File: src/rtl/mlp_seq_if.sv
// mlp_seq_if: handshake bundle between the MLP sequencer and its host.
// Signals:
//    cmd_valid_i / cmd_ready_o / cmd_mode_i : command (0 = load weights, 1 = inference)
//    in_valid_i  / in_ready_o               : input beat (weights or activations)
//    out_valid_o / out_ready_i              : result beat
// The _i/_o suffixes are relative to the sequencer. The sequencer binds the
// slave modport and the host binds the master modport.
interface mlp_seq_if;
   logic cmd_valid_i;
   logic cmd_ready_o;
   logic cmd_mode_i;
   logic in_valid_i;
   logic in_ready_o;
   logic out_valid_o;
   logic out_ready_i;

   modport slave (
      input  cmd_valid_i, cmd_mode_i, in_valid_i, out_ready_i,
      output cmd_ready_o, in_ready_o, out_valid_o
   );

   modport master (
      output cmd_valid_i, cmd_mode_i, in_valid_i, out_ready_i,
      input  cmd_ready_o, in_ready_o, out_valid_o
   );
endinterface

File: src/rtl/mlp_seq.sv
// mlp_seq: control sequencer for a layer-by-layer MLP engine. It supports
// three operations:
//    - Weight load: stream weights into the weight memory.
//    - Activation load: stream activation vectors into ping-pong bank 0.
//    - Inference: run the MAC schedule (layer, vector, neuron, input index)
//      and stream the final-layer activations out.
// Ports:
//    clk_i, rst_i              : clock and synchronous active-high reset
//    bus (mlp_seq_if.slave)    : cmd / in / out handshakes
//    abort_i                   : abandon the current operation
//    done_o                    : one-cycle completion pulse
//    w_wen_o, w_ren_o,
//    w_addr_o                  : weight memory control, address {l, j, k}
//    x_wen_o, x_ren_o,
//    x_wr_addr_o, x_rd_addr_o,
//    x_wr_bank_o, x_rd_bank_o  : ping-pong activation memory control
//    acc_clr_o, acc_en_o,
//    act_en_o                  : datapath accumulator and activation control
module mlp_seq #(
   parameter int N   = 16,
   parameter int L   = 8,
   parameter int B   = 4,
   parameter int WAW = $clog2(L) + 2 * $clog2(N),
   parameter int XAW = $clog2(B) + $clog2(N)
) (
   input  logic           clk_i,
   input  logic           rst_i,
   mlp_seq_if.slave       bus,
   input  logic           abort_i,
   output logic           done_o,
   output logic           w_wen_o,
   output logic           w_ren_o,
   output logic [WAW-1:0] w_addr_o,
   output logic           x_wen_o,
   output logic           x_ren_o,
   output logic [XAW-1:0] x_wr_addr_o,
   output logic [XAW-1:0] x_rd_addr_o,
   output logic           x_wr_bank_o,
   output logic           x_rd_bank_o,
   output logic           acc_clr_o,
   output logic           acc_en_o,
   output logic           act_en_o
);
   localparam int KW = $clog2(N);
   localparam int BW = (B > 1) ? $clog2(B) : 1;
   localparam int LW = (L > 1) ? $clog2(L) : 1;
   localparam logic [KW-1:0] KMAX = KW'(N - 1);
   localparam logic [BW-1:0] BMAX = BW'(B - 1);
   localparam logic [LW-1:0] LMAX = LW'(L - 1);
   // Bank that holds the final layer's results.
   localparam logic          LPAR = 1'(L % 2);

   typedef enum logic [2:0] {
      S_IDLE  = 3'd0,
      S_INITW = 3'd1,
      S_LOADX = 3'd2,
      S_MAC   = 3'd3,
      S_DRAIN = 3'd4,
      S_WB    = 3'd5,
      S_STORE = 3'd6
   } state_t;

   state_t          state_r, state_case_s, state_nx_s;
   logic [LW-1:0]   l_r;
   logic [BW-1:0]   b_r;
   logic [KW-1:0]   j_r, k_r;
   logic            rd_done_r, out_valid_r, acc_en_r;
   logic            k_last_s, j_last_s, b_last_s, l_last_s, abort_act_s;
   logic            cmd_ready_s, in_ready_s, done_s, w_wen_s, w_ren_s, x_wen_s, x_ren_s;
   logic            x_wr_bank_s, x_rd_bank_s, acc_clr_s, act_en_s;
   logic [WAW-1:0]  w_addr_s;
   logic [XAW-1:0]  x_wr_addr_s, x_rd_addr_s;

   assign k_last_s    = (k_r == KMAX);
   assign j_last_s    = (j_r == KMAX);
   assign b_last_s    = (b_r == BMAX);
   assign l_last_s    = (l_r == LMAX);
   assign abort_act_s = abort_i && (state_r != S_IDLE);

   // State register.
   always_ff @(posedge clk_i) begin
      if (rst_i) begin
         state_r <= S_IDLE;
      end else begin
         state_r <= state_nx_s;
      end
   end

   // Next-state and per-state memory/datapath control.
   always_comb begin
      state_case_s = state_r;
      cmd_ready_s  = 1'b0;
      in_ready_s   = 1'b0;
      done_s       = 1'b0;
      w_wen_s      = 1'b0;
      w_ren_s      = 1'b0;
      x_wen_s      = 1'b0;
      x_ren_s      = 1'b0;
      x_wr_bank_s  = 1'b0;
      x_rd_bank_s  = 1'b0;
      acc_clr_s    = 1'b0;
      act_en_s     = 1'b0;
      w_addr_s     = {WAW{1'b0}};
      x_wr_addr_s  = {XAW{1'b0}};
      x_rd_addr_s  = {XAW{1'b0}};
      case (state_r)
         S_IDLE: begin
            cmd_ready_s = 1'b1;
            if (bus.cmd_valid_i) begin
               state_case_s = bus.cmd_mode_i ? S_LOADX : S_INITW;
            end else begin
               state_case_s = S_IDLE;
            end
         end
         S_INITW: begin
            in_ready_s = 1'b1;
            w_wen_s    = bus.in_valid_i;
            w_addr_s   = WAW'({l_r, j_r, k_r});
            if (bus.in_valid_i && l_last_s && j_last_s && k_last_s) begin
               done_s       = 1'b1;
               state_case_s = S_IDLE;
            end else begin
               state_case_s = S_INITW;
            end
         end
         S_LOADX: begin
            in_ready_s  = 1'b1;
            x_wen_s     = bus.in_valid_i;
            x_wr_addr_s = XAW'({b_r, k_r});
            if (bus.in_valid_i && b_last_s && k_last_s) begin
               state_case_s = S_MAC;
            end else begin
               state_case_s = S_LOADX;
            end
         end
         S_MAC: begin
            w_ren_s      = 1'b1;
            x_ren_s      = 1'b1;
            w_addr_s     = WAW'({l_r, j_r, k_r});
            x_rd_addr_s  = XAW'({b_r, k_r});
            x_rd_bank_s  = l_r[0];
            acc_clr_s    = (k_r == {KW{1'b0}});
            state_case_s = k_last_s ? S_DRAIN : S_MAC;
         end
         S_DRAIN: begin
            state_case_s = S_WB;
         end
         S_WB: begin
            x_wen_s     = 1'b1;
            x_wr_bank_s = ~l_r[0];
            x_wr_addr_s = XAW'({b_r, j_r});
            // The last layer's result is written back without activation.
            act_en_s    = ~l_last_s;
            if (l_last_s && b_last_s && j_last_s) begin
               state_case_s = S_STORE;
            end else begin
               state_case_s = S_MAC;
            end
         end
         S_STORE: begin
            x_rd_bank_s = LPAR;
            x_rd_addr_s = XAW'({b_r, k_r});
            // Only read when the output slot is free or being consumed this
            // cycle, so the memory output stays valid while stalled.
            x_ren_s     = !rd_done_r && (!out_valid_r || bus.out_ready_i);
            if (rd_done_r && out_valid_r && bus.out_ready_i) begin
               done_s       = 1'b1;
               state_case_s = S_IDLE;
            end else begin
               state_case_s = S_STORE;
            end
         end
         default: begin
            state_case_s = S_IDLE;
         end
      endcase
      state_nx_s = abort_act_s ? S_IDLE : state_case_s;
   end

   // Loop counters {l, b, j, k} and the store read-complete flag.
   always_ff @(posedge clk_i) begin
      if (rst_i || (state_nx_s == S_IDLE)) begin
         l_r       <= {LW{1'b0}};
         b_r       <= {BW{1'b0}};
         j_r       <= {KW{1'b0}};
         k_r       <= {KW{1'b0}};
         rd_done_r <= 1'b0;
      end else begin
         case (state_r)
            S_INITW: begin
               if (w_wen_s) begin
                  k_r <= k_last_s ? {KW{1'b0}} : k_r + KW'(1);
                  if (k_last_s) begin
                     j_r <= j_last_s ? {KW{1'b0}} : j_r + KW'(1);
                     if (j_last_s) begin
                        l_r <= l_last_s ? {LW{1'b0}} : l_r + LW'(1);
                     end
                  end
               end
            end
            S_LOADX, S_STORE: begin
               if (x_ren_s || (state_r == S_LOADX && x_wen_s)) begin
                  k_r <= k_last_s ? {KW{1'b0}} : k_r + KW'(1);
                  if (k_last_s) begin
                     b_r <= b_last_s ? {BW{1'b0}} : b_r + BW'(1);
                     if (b_last_s && state_r == S_STORE) begin
                        rd_done_r <= 1'b1;
                     end
                  end
               end
            end
            S_MAC: begin
               k_r <= k_last_s ? {KW{1'b0}} : k_r + KW'(1);
            end
            S_WB: begin
               j_r <= j_last_s ? {KW{1'b0}} : j_r + KW'(1);
               if (j_last_s) begin
                  b_r <= b_last_s ? {BW{1'b0}} : b_r + BW'(1);
                  if (b_last_s) begin
                     l_r <= l_last_s ? {LW{1'b0}} : l_r + LW'(1);
                  end
               end
            end
            default: begin
               k_r <= k_r;
            end
         endcase
      end
   end

   // Result-valid flag and accumulate enable (weight read delayed by the
   // one-cycle memory latency).
   always_ff @(posedge clk_i) begin
      if (rst_i || abort_act_s) begin
         out_valid_r <= 1'b0;
         acc_en_r    <= 1'b0;
      end else begin
         acc_en_r <= w_ren_s;
         if (state_r == S_STORE && x_ren_s) begin
            out_valid_r <= 1'b1;
         end else if (state_r == S_STORE && bus.out_ready_i) begin
            out_valid_r <= 1'b0;
         end
      end
   end

   assign bus.cmd_ready_o = cmd_ready_s;
   assign bus.in_ready_o  = in_ready_s;
   assign bus.out_valid_o = out_valid_r;
   assign done_o          = done_s && !abort_act_s;
   assign w_wen_o         = w_wen_s;
   assign w_ren_o         = w_ren_s;
   assign w_addr_o        = w_addr_s;
   assign x_wen_o         = x_wen_s;
   assign x_ren_o         = x_ren_s;
   assign x_wr_addr_o     = x_wr_addr_s;
   assign x_rd_addr_o     = x_rd_addr_s;
   assign x_wr_bank_o     = x_wr_bank_s;
   assign x_rd_bank_o     = x_rd_bank_s;
   assign acc_clr_o       = acc_clr_s;
   assign acc_en_o        = acc_en_r;
   assign act_en_o        = act_en_s;
endmodule

File: src/flat_wrapper.sv
// flat-port wrapper written by rule: the top's interface ports become plain ports
module mlp_seq_flat 
#(
   parameter int N   = 16,
   parameter int L   = 8,
   parameter int B   = 4,
   parameter int WAW = $clog2(L) + 2 * $clog2(N),
   parameter int XAW = $clog2(B) + $clog2(N)
)
  (clk_i, rst_i, abort_i, done_o, w_wen_o, w_ren_o, w_addr_o, x_wen_o, x_ren_o, x_wr_addr_o, x_rd_addr_o, x_wr_bank_o, x_rd_bank_o, acc_clr_o, acc_en_o, act_en_o, bus_cmd_valid_i, bus_cmd_mode_i, bus_in_valid_i, bus_out_ready_i, bus_cmd_ready_o, bus_in_ready_o, bus_out_valid_o);
  mlp_seq_if bus_i ();
  input  logic clk_i;
  input  logic rst_i;
  input  logic abort_i;
  output logic done_o;
  output logic w_wen_o;
  output logic w_ren_o;
  output logic [WAW-1:0] w_addr_o;
  output logic x_wen_o;
  output logic x_ren_o;
  output logic [XAW-1:0] x_wr_addr_o;
  output logic [XAW-1:0] x_rd_addr_o;
  output logic x_wr_bank_o;
  output logic x_rd_bank_o;
  output logic acc_clr_o;
  output logic acc_en_o;
  output logic act_en_o;
  input wire logic [$bits(bus_i.cmd_valid_i)-1:0] bus_cmd_valid_i;
  input wire logic [$bits(bus_i.cmd_mode_i)-1:0] bus_cmd_mode_i;
  input wire logic [$bits(bus_i.in_valid_i)-1:0] bus_in_valid_i;
  input wire logic [$bits(bus_i.out_ready_i)-1:0] bus_out_ready_i;
  output wire logic [$bits(bus_i.cmd_ready_o)-1:0] bus_cmd_ready_o;
  output wire logic [$bits(bus_i.in_ready_o)-1:0] bus_in_ready_o;
  output wire logic [$bits(bus_i.out_valid_o)-1:0] bus_out_valid_o;
  assign bus_i.cmd_valid_i = bus_cmd_valid_i;
  assign bus_i.cmd_mode_i = bus_cmd_mode_i;
  assign bus_i.in_valid_i = bus_in_valid_i;
  assign bus_i.out_ready_i = bus_out_ready_i;
  assign bus_cmd_ready_o = bus_i.cmd_ready_o;
  assign bus_in_ready_o = bus_i.in_ready_o;
  assign bus_out_valid_o = bus_i.out_valid_o;
  mlp_seq #(.N(N), .L(L), .B(B), .WAW(WAW), .XAW(XAW)) u_core (.clk_i(clk_i), .rst_i(rst_i), .bus(bus_i), .abort_i(abort_i), .done_o(done_o), .w_wen_o(w_wen_o), .w_ren_o(w_ren_o), .w_addr_o(w_addr_o), .x_wen_o(x_wen_o), .x_ren_o(x_ren_o), .x_wr_addr_o(x_wr_addr_o), .x_rd_addr_o(x_rd_addr_o), .x_wr_bank_o(x_wr_bank_o), .x_rd_bank_o(x_rd_bank_o), .acc_clr_o(acc_clr_o), .acc_en_o(acc_en_o), .act_en_o(act_en_o));
endmodule
File: config.mk
export PLATFORM = asap7
export DESIGN_NAME = mlp_seq_flat
export DESIGN_NICKNAME = d
export VERILOG_FILES = /design/src/rtl/mlp_seq_if.sv /design/src/rtl/mlp_seq.sv /design/src/flat_wrapper.sv
export SDC_FILE = /design/constraint.sdc
export NUM_CORES = 1
export LEC_CHECK = 0
export ABC_AREA = 1
export BUFFER_PORTS_ARGS = -buffer_cell BUFx2_ASAP7_75t_R
export CORE_ASPECT_RATIO = 2
export CORE_MARGIN = 1
export CORE_UTILIZATION = 30
export CORNER = TC
export DETAILED_ROUTE_END_ITERATION = 8
export PLACE_DENSITY_LB_ADDON = 0.25
export SLEW_MARGIN = 15
export SYNTH_ARGS = -nofsm -noshare
export SYNTH_HDL_FRONTEND = slang
export SYNTH_SLANG_ARGS = --single-unit
File: constraint.sdc
# times in ps, capacitances in fF
create_clock -name clk_i -period 300 [get_ports clk_i]
set_input_delay 30 -clock clk_i [delete_from_list [all_inputs] [get_ports clk_i]]
set_output_delay 30 -clock clk_i [all_outputs]
set_load 1 [all_outputs]
==> results of run 1 <==
[kinds of logic (layout without fill, tap and decap cells)]
family | after synthesis | after routing | share of synthesized area [%]
AO/OA/AOI/OAI | 46 | 46 | 20.7
XOR/XNOR | 12 | 12 | 7.44
buffers and inverters | 43 | 107 | 11.2
flip-flops | 19 | 19 | 21.4
AND/OR/NAND/NOR | 104 | 104 | 39.3
[worst min-delay path, stage by stage]
cell,delay [ps]
BUFx2_ASAP7_75t_R,15
NOR2x2_ASAP7_75t_R,16
OA21x2_ASAP7_75t_R,20
[final cells by class]
cell class              instances  area [µm²]
well taps                      96        2.80
clock buffers                   4       0.510
flip-flops and latches         19        5.55
multi-input cells             162        17.8
inverters                      33        1.66
fillers                       485        50.5
repair buffers                 70        5.82
[stage by stage]
step | setup WS (ps) | utilization, %
3_3_place_gp | 17.4 | 37.6
4_1_cts | -0.115 | 39.5
6_report | 6.76 | 40.4
3_5_place_dp | 15.8 | 37.6
5_1_grt | 0.104 | 40.4
2_1_floorplan | 26.8 | -
[path summary, 6_finish.rpt]
kind | start | to | slack (ps) | depth (start not counted)
min reg2reg | u_core.rd_done_r$_SDFFE_PP0P_ | u_core.rd_done_r$_SDFFE_PP0P_ | 74 | 2
max reg2reg | u_core.state_r[1]$_SDFF_PP0_ | u_core.b_r[1]$_SDFFE_PP0P_ | 21 | 8
max | u_core.state_r[1]$_SDFF_PP0_ | x_wr_addr_o[4] | 7 | 6
min | rst_i | u_core.bus.out_valid_o$_SDFFE_PP0P_ | 14 | 3
[cell usage in the layout, fill, tap and decap left out, drive strengths merged]
| cell | synthesis | final |
|---|---|---|
| AO32 | 4 | 4 |
| NAND3 | 5 | 5 |
| OAI22 | 1 | 1 |
| NOR2 | 45 | 45 |
| AND5 | 1 | 1 |
| AOI21 | 22 | 22 |
| AND2 | 11 | 11 |
| AO21 | 2 | 2 |
| XOR2 | 9 | 9 |
| AND3 | 16 | 16 |
| BUF | 10 | 74 |
| OAI21 | 11 | 11 |
| OA21 | 4 | 4 |
| XNOR2 | 3 | 3 |
| INV | 33 | 33 |
| AOI211 | 1 | 1 |
| NOR3 | 2 | 2 |
| DFFHQN | 19 | 19 |
| NAND2 | 24 | 24 |
| AOI22 | 1 | 1 |
[per-layer routing]
metal	vias up	GRT usage (%)
M1	838	-
M2	1082	10.1
M3	75	15.0
M4	24	1.37
M5	0	2.56
M6	0	0
M7	-	0
[repair_timing]
item | CTS | global route
gates resized for setup | 8 | 3
setup endpoints to repair | 14 | 9
cloned | 0 | 0
setup buffers | 8 | 7
pin swaps | 4 | 5
[report_power, final]
part | internal, mW | switching (mW) | leakage, nW | total, mW
Clock | 0.0321 | 0.0260 | 0.665 | 0.0581
Combinational | 0.0221 | 0.0350 | 29.6 | 0.0571
Sequential | 0.0770 | 0.00210 | 4.22 | 0.0791
[registers in the layout, summed over array words and instances (netlist names)]
register / cells
u_core.state_r: 3
u_core.l_r: 3
u_core.j_r: 4
u_core.b_r: 2
u_core.k_r: 4
u_core.acc_en_o: 1
u_core.bus.out_valid_o: 1
u_core.rd_done_r: 1
==> PnR_summary.wiki, run 1 <==
{| class="wikitable"
! Metric !! Value
|-
| HP Class || in -> reg
|-
| CTS HTree Levels || 1
|-
| Worst hold slack || 14.0 ps
|-
| Maximum number of pins on one net before global-route repair || 20
|-
| Total DRC errors in the routed layout || 0
|-
| Number of detailed-route iterations in the first pass || 2
|-
| Core area || 84.7 µm²
|-
| Slew at the pin with the worst max-slew slack || around 67 ps
|-
| Critical path capture point type || output pin
|-
| Remaining antenna violation count || 0
|-
| CTS buffer count || 3
|-
| Worst voltage drop across the vdd grid || 1.56 mV
|-
| Detailed router's first-iteration violation count || 16
|-
| Via count of the routed design || 2019
|-
| Biggest area contributors in the synthesized netlist || DFFHQNx1_ASAP7_75t_R (21%), NOR2x1_ASAP7_75t_R (13%), AOI21x1_ASAP7_75t_R (9.9%)
|-
| Remaining global-route overflow || 0
|-
| Unrepaired setup endpoints after global routing || false
|-
| Uppermost metal layer occupied by signal nets || M5
|-
| Area Growth Syn to Fin || 32.1%
|-
| Count of input and output buffers || 42
|-
| Arrival time at the worst endpoint || about 260 ps
|-
| Largest stage delay, worst path || between 80 and 90 ps
|-
| Slowest-stage cell, CP || DFFHQNx2_ASAP7_75t_R
|-
| Cell Pwr Density || 5690 mW/mm²
|-
| M3 wire length || 360 µm
|-
| Ratio of cells with drive above 1 in the final layout || 42.0%
|-
| Number of ports placed on the die boundary || 43
|-
| Total die area || 130 µm²
|-
| Overall power after layout || 0.194 mW
|-
| Post-synth top flop || DFFHQNx1_ASAP7_75t_R
|-
| Top cells by count, synth || NOR2x1_ASAP7_75t_R (39), INVx1_ASAP7_75t_R (29), AOI21x1_ASAP7_75t_R (22), NAND2x1_ASAP7_75t_R (21), DFFHQNx1_ASAP7_75t_R (19)
|-
| M2 Routed Length || 196 µm
|-
| CTS root buf || BUFx4_ASAP7_75t_R
|-
| Total wire length || about 620 µm
|-
| Number of library cell types mapped by synthesis || 29
|-
| Number of placement rows || 48
|-
| Total length of routed M4 wires || approximately 34 µm
|-
| Die height || 15.1 µm
|-
| Average cell area after synthesis || 0.116 µm²
|-
| Post-Route Skew || 2.61 ps
|-
| Average wire per standard cell || 1.60 µm
|-
| Max frequency || 3410 MHz
|-
| Initial core utilization || 30.6%
|-
| Total leakage power || 34.4 nW
|-
| CP required || 270 ps
|-
| Crit-path max FO || 6
|-
| Number of synthesis warnings || 1
|-
| Dominant cell by count in the synthesized netlist || NOR2x1_ASAP7_75t_R
|-
| Wire length of the first global-routing pass || a little under 1000 µm
|-
| Post-DP Area || about 32 µm²
|-
| Crit Path Class || reg -> out
|-
| CP Launch Type || flip-flop
|-
| Post-CTS Hold Fix Bufs || 0
|-
| Skew-Pair Late Insertion Delay || 53 ps
|-
| Yosys top cell by area || DFFHQNx1_ASAP7_75t_R
|-
| Post-Synthesis Net Count || 231
|-
| Worst-case headroom to the max-slew limit || 79.0%
|-
| Number of antenna repair diodes || 0
|-
| Sequential-to-total area share from yosys stat || 21.4%
|-
| Pins Over Slew Limit || 0
|-
| Bufs and invs on worst path || 2
|-
| Register clock-pin slew on the reported worst setup and hold paths || around 24 ps
|-
| Critical path cell sequence || BUFx6f > NOR2x2 > NAND2x1 > NAND2x1 > AND2x2 > BUFx2
|-
| Total placed cells including tap cells || 365
|-
| X dimension of the die || 8.57 µm
|-
| Weighted congestion reported at the end of routability-driven placement || 0.525
|-
| Most frequent cell on the critical path || NAND2x1_ASAP7_75t_R
|-
| Clock tree buffer depth || 2
|-
| Vias in the first global route || between 1500 and 2000
|-
| Synthesized instance count || 224
|-
| Post-synthesis register bit count || 19
|-
| Final #Nets || 296
|-
| Netlist Area Pre-Place || 25.9 µm²
|-
| Non-filler cells in the finished layout || 384
|-
| Top cell family by delay on the critical path || flip-flops
|-
| Number of sinks handled by clock tree synthesis || 19
|-
| Total routing usage reported by global routing || 6.08%
|-
| Period utilization || 97.7%
|-
| Time the worst path needs with I/O delays and setup || 293 ps
|-
| Synth top area share || 21.4%
|-
| Clock tree from TritonCTS || built
|-
| Final hold violations || 0
|-
| HPWL reported at the end of detailed placement || 509 µm
|-
| Setup-failing EPs final || 0
|-
| Result of the run || finished clean
|-
| Vias per cell || 5.26
|-
| Max Cap Violations || 0
|-
| Final TNS setup || 0 ps
|-
| Post-route cell area || 34.2 µm²
|-
| Post-synth ARST share || 0%
|}
No activity file was read; power rests on OpenSTA's default activity.
==> run 2: changes to the inputs <==
==> constraint.sdc (replaced) <==
# times in ps, capacitances in fF
create_clock -name clk_i -period 260 [get_ports clk_i]
set_input_delay 26 -clock clk_i [delete_from_list [all_inputs] [get_ports clk_i]]
set_output_delay 26 -clock clk_i [all_outputs]
set_load 1 [all_outputs]
==> PnR_summary.wiki, run 2 (synthesis results as in run 1) <==
{| class="wikitable"
! Metric !! Value
|-
| Detailed router's first-iteration violation count || 30
|-
| Crit Path Class || reg -> out
|-
| Remaining global-route overflow || 0
|-
| Post-Route Skew || 3.21 ps
|-
| Time the worst path needs with I/O delays and setup || 281 ps
|-
| Skew-Pair Late Insertion Delay || 53 ps
|-
| Crit-path max FO || 16
|-
| Most frequent cells in the layout || BUFx3_ASAP7_75t_R (64), NOR2x1_ASAP7_75t_R (34), BUFx2_ASAP7_75t_R (29)
|-
| Core area || around 85 µm²
|-
| Cell Pwr Density || 6200 mW/mm²
|-
| Crit path setup slack, layout || -20.9 ps
|-
| Count of input and output buffers || 42
|-
| Pins Over Slew Limit || 0
|-
| Remaining antenna violation count || 0
|-
| Slowest-stage cell, CP || DFFHQNx1_ASAP7_75t_R
|-
| Period utilization || 108%
|-
| Die height || 15.1 µm
|-
| Non-filler cells in the finished layout || 422
|-
| Weighted congestion reported at the end of routability-driven placement || around 0.54
|-
| Clock tree from TritonCTS || built
|-
| Most frequent cell on the critical path || BUFx3_ASAP7_75t_R
|-
| CTS root buf || BUFx4_ASAP7_75t_R
|-
| Regs by FF count || u_core.j_r (4), u_core.k_r (4)
|-
| Vias in the first global route || 2171
|-
| CTS HTree Levels || 1
|-
| Via count of the routed design || 2129
|-
| Post-DP Area || ~34 µm²
|-
| HP Class || in -> reg
|-
| Number of ports placed on the die boundary || 43
|-
| Unrepaired setup endpoints after global routing || true
|-
| Number of placement rows || 48
|-
| Initial core utilization || 30.6%
|-
| Max frequency || 3560 MHz
|-
| Number of sinks handled by clock tree synthesis || 19
|-
| Final hold violations || 0
|-
| CTS buffer count || 3
|-
| Area Growth Syn to Fin || 49.3%
|-
| Average wire per standard cell || 1.55 µm
|-
| Number of detailed-route iterations in the first pass || 2
|-
| X dimension of the die || 8.57 µm
|-
| Max Cap Violations || 0
|-
| Number of antenna repair diodes || 0
|-
| Maximum number of pins on one net before global-route repair || 17
|-
| Critical path capture point type || output pin
|-
| Vias per cell || between 5 and 6
|-
| Total wire length || around 660 µm
|-
| CP required || 234 ps
|-
| Worst-case headroom to the max-slew limit || 78.7%
|-
| Register clock-pin slew on the reported worst setup and hold paths || 24 ps
|-
| HPWL reported at the end of detailed placement || between 500 and 600 µm
|-
| Critical path cell sequence || BUFx3 > BUFx3 > AO32x1 > BUFx3
|-
| Leading cell type in the layout, fill and taps excluded || BUFx3_ASAP7_75t_R
|-
| Violated checks || negative setup slack
|-
| Total DRC errors in the routed layout || 0
|-
| CP Launch Type || flip-flop
|-
| Overall power after layout || 0.240 mW
|-
| Fillcell total || between 400 and 500
|-
| Ratio of cells with drive above 1 in the final layout || roughly half
|-
| Worst voltage drop across the vdd grid || 1.96 mV
|-
| Arrival time at the worst endpoint || 255 ps
|-
| Clock tree buffer depth || 2
|-
| Wire length of the first global-routing pass || 1020 µm
|-
| Setup-failing EPs final || 46
|-
| Total die area || 130 µm²
|-
| Largest stage delay, worst path || slightly above 70 ps
|-
| Final #Nets || between 300 and 400
|-
| Result of the run || finished, violations left
|-
| Post-route cell area || slightly below 40 µm²
|-
| Slew at the pin with the worst max-slew slack || 68.1 ps
|-
| Total leakage power || 45.1 nW
|-
| Total placed cells including tap cells || a little under 400
|-
| Total routing usage reported by global routing || 6.36%
|}
==> run 2: layout make-up <==
cell class / count / area, µm² / share of cell area [%]
Clock buffer: 4 / 0.510 / 1.32
Inverter: 33 / 1.69 / 4.38
Multi-Input combinational cell: 162 / 18.1 / 46.8
Sequential cell: 19 / 5.54 / 14.3
Tap cell: 96 / 2.80 / 7.24
Timing Repair Buffer: 108 / 10.0 / 25.9
==> run 2: timing repair <==
item | in CTS | in global routing
setup buffers | 20 | 9
endpoints found under the setup margin | 36 | 49
gates cloned | 0 | 1
resized for setup | 32 | 10
hold buffers | 0 | 0
pin swaps | 23 | 12
==> run 2: report_power, final <==
part,internal [mW],switching (mW),leakage [nW]
registers,0.0887,0.00112,4.17
clock network,0.0370,0.0304,0.665
logic,0.0374,0.0450,40.3
total,0.163,0.0765,45.1
==> run 2: layer usage <==
layer / routed length (µm) / up-vias / global-route usage [%]
M5: 35 / 0 / 3.40
M4: 26 / 30 / 1.28
M2: 203 / 1120 / 9.73
M3: 390 / 64 / 16.0
M7: 0 / - / 0
M1: - / 915 / -
M6: 0 / 0 / 0
==> run 2: final timing paths <==
kind | from | endpoint | slack [ps] | depth (start not counted)
setup / recovery | u_core.state_r[2]$_SDFF_PP0_ | x_wr_addr_o[3] | -21 | 4
hold / removal | rst_i | u_core.state_r[2]$_SDFF_PP0_ | 10 | 3
setup reg to reg | u_core.state_r[2]$_SDFF_PP0_ | u_core.k_r[0]$_SDFFE_PP0P_ | -18 | 11
hold reg to reg | u_core.rd_done_r$_SDFFE_PP0P_ | u_core.rd_done_r$_SDFFE_PP0P_ | 74 | 2
==> run 2: through the flow <==
stage / TNS [ps] / utilization, % / setup slack [ps] / hold WS, ps
floorplan: -104 / - / -10.1 / 44.4
global placement: -9.80 / 40.2 / -4.14 / 70.7
detailed placement: -24.5 / 40.2 / -6.49 / 70.8
CTS: -706 / 44.2 / -21.5 / 9.90
global route: -1099 / 45.6 / -28.5 / 9.88
finish: -754 / 45.6 / -20.9 / 10.3
==> run 2: critical path: cells and delay by family, from the launching register on <==
kind                   cells  cell delay [ps]
flip-flops                 1               72
buffers and inverters      3               92
AO/OA/AOI/OAI              1               35
==> run 3: changes to the inputs <==
--- a/config.mk
+++ b/config.mk
@@ -17,3 +17,4 @@
 export SYNTH_ARGS = -nofsm -noshare
 export SYNTH_HDL_FRONTEND = slang
 export SYNTH_SLANG_ARGS = --single-unit
+export TNS_END_PERCENT = 1
==> PnR_summary.wiki, run 3 (synthesis results as in run 1) <==
{| class="wikitable"
! Metric !! Value
|-
| Total wire length || 628 µm
|-
| Remaining antenna violation count || 0
|-
| M2 Usage GRT || 10.5%
|-
| CTS buffer count || 3
|-
| X dimension of the die || 8.57 µm
|-
| Violated checks || negative setup slack
|-
| Total die area || 130 µm²
|-
| Cell Pwr Density || 6170 mW/mm²
|-
| Area Growth Syn to Fin || 44.9%
|-
| Max Cap Violations || 0
|-
| Remaining global-route overflow || 0
|-
| Slowest-stage cell, CP || DFFHQNx2_ASAP7_75t_R
|-
| Wire length of the first global-routing pass || 1030 µm
|-
| CTS root buf || BUFx4_ASAP7_75t_R
|-
| Most frequent cells in the layout || BUFx3_ASAP7_75t_R (54), NOR2x1_ASAP7_75t_R (36), BUFx2_ASAP7_75t_R (27)
|-
| Total DRC errors in the routed layout || 0
|-
| Total routing usage reported by global routing || 6.35%
|-
| Die height || 15.1 µm
|-
| Post-Route Skew || 2.37 ps
|-
| Vias in the first global route || 2136
|-
| Crit path setup slack, layout || -22.4 ps
|-
| Result of the run || finished, violations left
|-
| Arrival time at the worst endpoint || 256 ps
|-
| M4 track demand over resource in global routing || 1.34%
|-
| Core area || 84.7 µm²
|-
| Critical path cell sequence || INVx5 > BUFx6f > NAND2x2 > INVx2 > BUFx6f > AO32x1 > BUFx3
|-
| Period utilization || 109%
|-
| Top Usage Layer GRT || M3
|-
| Post-route cell area || 37.5 µm²
|-
| Fraction of M3 tracks used by global routing || 15.8%
|-
| Register clock-pin slew on the reported worst setup and hold paths || between 20 and 25 ps
|-
| Count of input and output buffers || 42
|-
| Final hold violations || 0
|-
| Maximum number of pins on one net before global-route repair || 16
|-
| Number of ports placed on the die boundary || 43
|-
| Max frequency || 3540 MHz
|-
| Number of antenna repair diodes || 0
|-
| Clock tree from TritonCTS || built
|-
| Final #Nets || 322
|-
| Ratio of cells with drive above 1 in the final layout || 48.4%
|-
| Pins Over Slew Limit || 0
|-
| Vias per cell || 5.12
|-
| Most frequent cell on the critical path || BUFx6f_ASAP7_75t_R
|-
| Weighted congestion reported at the end of routability-driven placement || 0.552
|-
| CP required || 234 ps
|-
| Top cell family by delay on the critical path || buffers and inverters
|-
| Number of detailed-route iterations in the first pass || 3
|-
| Crit-path max FO || 5
|-
| Worst-case headroom to the max-slew limit || 79.3%
|-
| Setup-failing EPs final || 36
|-
| Regs by FF count || u_core.j_r (4), u_core.k_r (4)
|-
| Number of placement rows || 48
|-
| Slew at the pin with the worst max-slew slack || 66.3 ps
|-
| Critical path capture point type || output pin
|-
| Bufs and invs on worst path || 5
|-
| Fillcell total || a little under 500
|-
| Time the worst path needs with I/O delays and setup || 282 ps
|-
| Number of sinks handled by clock tree synthesis || 19
|-
| CP Launch Type || flip-flop
|-
| Largest stage delay, worst path || 73 ps
|-
| Final TNS setup || -562 ps
|-
| Leading cell type in the layout, fill and taps excluded || BUFx3_ASAP7_75t_R
|-
| Crit Path Class || reg -> out
|-
| Via count of the routed design || 2100
|-
| HPWL reported at the end of detailed placement || approximately 540 µm
|-
| CTS HTree Levels || 1
|-
| Detailed router's first-iteration violation count || 30
|-
| Average wire per standard cell || 1.53 µm
|-
| Initial core utilization || a little under a third
|-
| Post-CTS Hold Fix Bufs || 0
|-
| Skew-Pair Late Insertion Delay || 52 ps
|-
| Post-DP Area || roughly 34 µm²
|-
| Worst voltage drop across the vdd grid || between 1.5 and 2 mV
|-
| HP Class || in -> reg
|-
| Unrepaired setup endpoints after global routing || true
|-
| Total leakage power || 42.3 nW
|-
| Clock tree buffer depth || 2
|-
| Overall power after layout || between 0.2 and 0.25 mW
|}
[run 3: power by group]
group / internal, mW / total, mW / switching, mW
registers: 0.0887 / 0.0898 / 0.00108
logic: 0.0324 / 0.0762 / 0.0438
clock network: 0.0370 / 0.0655 / 0.0285
total: 0.158 / 0.231 / 0.0733
[run 3: worst reg2reg max path, stage by stage, from the launching register on]
cell	delay, ps
DFFHQNx2_ASAP7_75t_R	77
INVx5_ASAP7_75t_R	21
BUFx6f_ASAP7_75t_R	22
NAND2x2_ASAP7_75t_R	10
INVx2_ASAP7_75t_R	11
BUFx3_ASAP7_75t_R	18
BUFx3_ASAP7_75t_R	17
OAI21x1_ASAP7_75t_R	11
NAND2x1_ASAP7_75t_R	16
OAI21x1_ASAP7_75t_R	12
BUFx6f_ASAP7_75t_R	26
AOI21x1_ASAP7_75t_R	26
[run 3: cell type report]
type / count / area (µm²) / share of cell area, %
flip-flops and latches: 19 / 5.55 / 14.8
clock buffers: 4 / 0.510 / 1.36
multi-input cells: 162 / 18.1 / 48.3
repair buffers: 96 / 8.82 / 23.5
well taps: 96 / 2.80 / 7.46
inverters: 33 / 1.71 / 4.55
[run 3: path summary, 6_finish.rpt]
path                            startpoint                             to  slack (ps)  cells past startpoint
max reg2reg   u_core.state_r[2]$_SDFF_PP0_  u_core.rd_done_r$_SDFFE_PP0P_         -17                     11
max           u_core.state_r[2]$_SDFF_PP0_                 x_wr_addr_o[0]         -22                      7
min                                  rst_i   u_core.state_r[2]$_SDFF_PP0_          10                      3
min reg2reg  u_core.rd_done_r$_SDFFE_PP0P_  u_core.rd_done_r$_SDFFE_PP0P_          74                      2
[run 3: layer usage]
layer,routed length (µm),share of wire (%),vias to the layer above
M3,379,60,65
M6,0,0,0
M2,196,31,1120
M4,27,4.3,25
M1,-,-,890
M5,25,4.0,0
M7,0,0,-
[run 3: repair_timing]
action	4_1_cts	5_1_grt
pin swaps	14	3
resized for setup	30	7
setup buffers	16	1
setup endpoints to repair	24	42
[run 3: stage by stage]
stage	setup WS [ps]	std cells	util (%)	hold WS, ps
finish	-22.4	410	44.3	10.3
floorplan	-10.1	224	-	44.4
CTS	-23.4	409	43.9	10.1
global placement	-6.61	389	40.2	72.2
global route	-32.3	410	44.3	10.4
detailed placement	-10.3	389	40.2	72.4
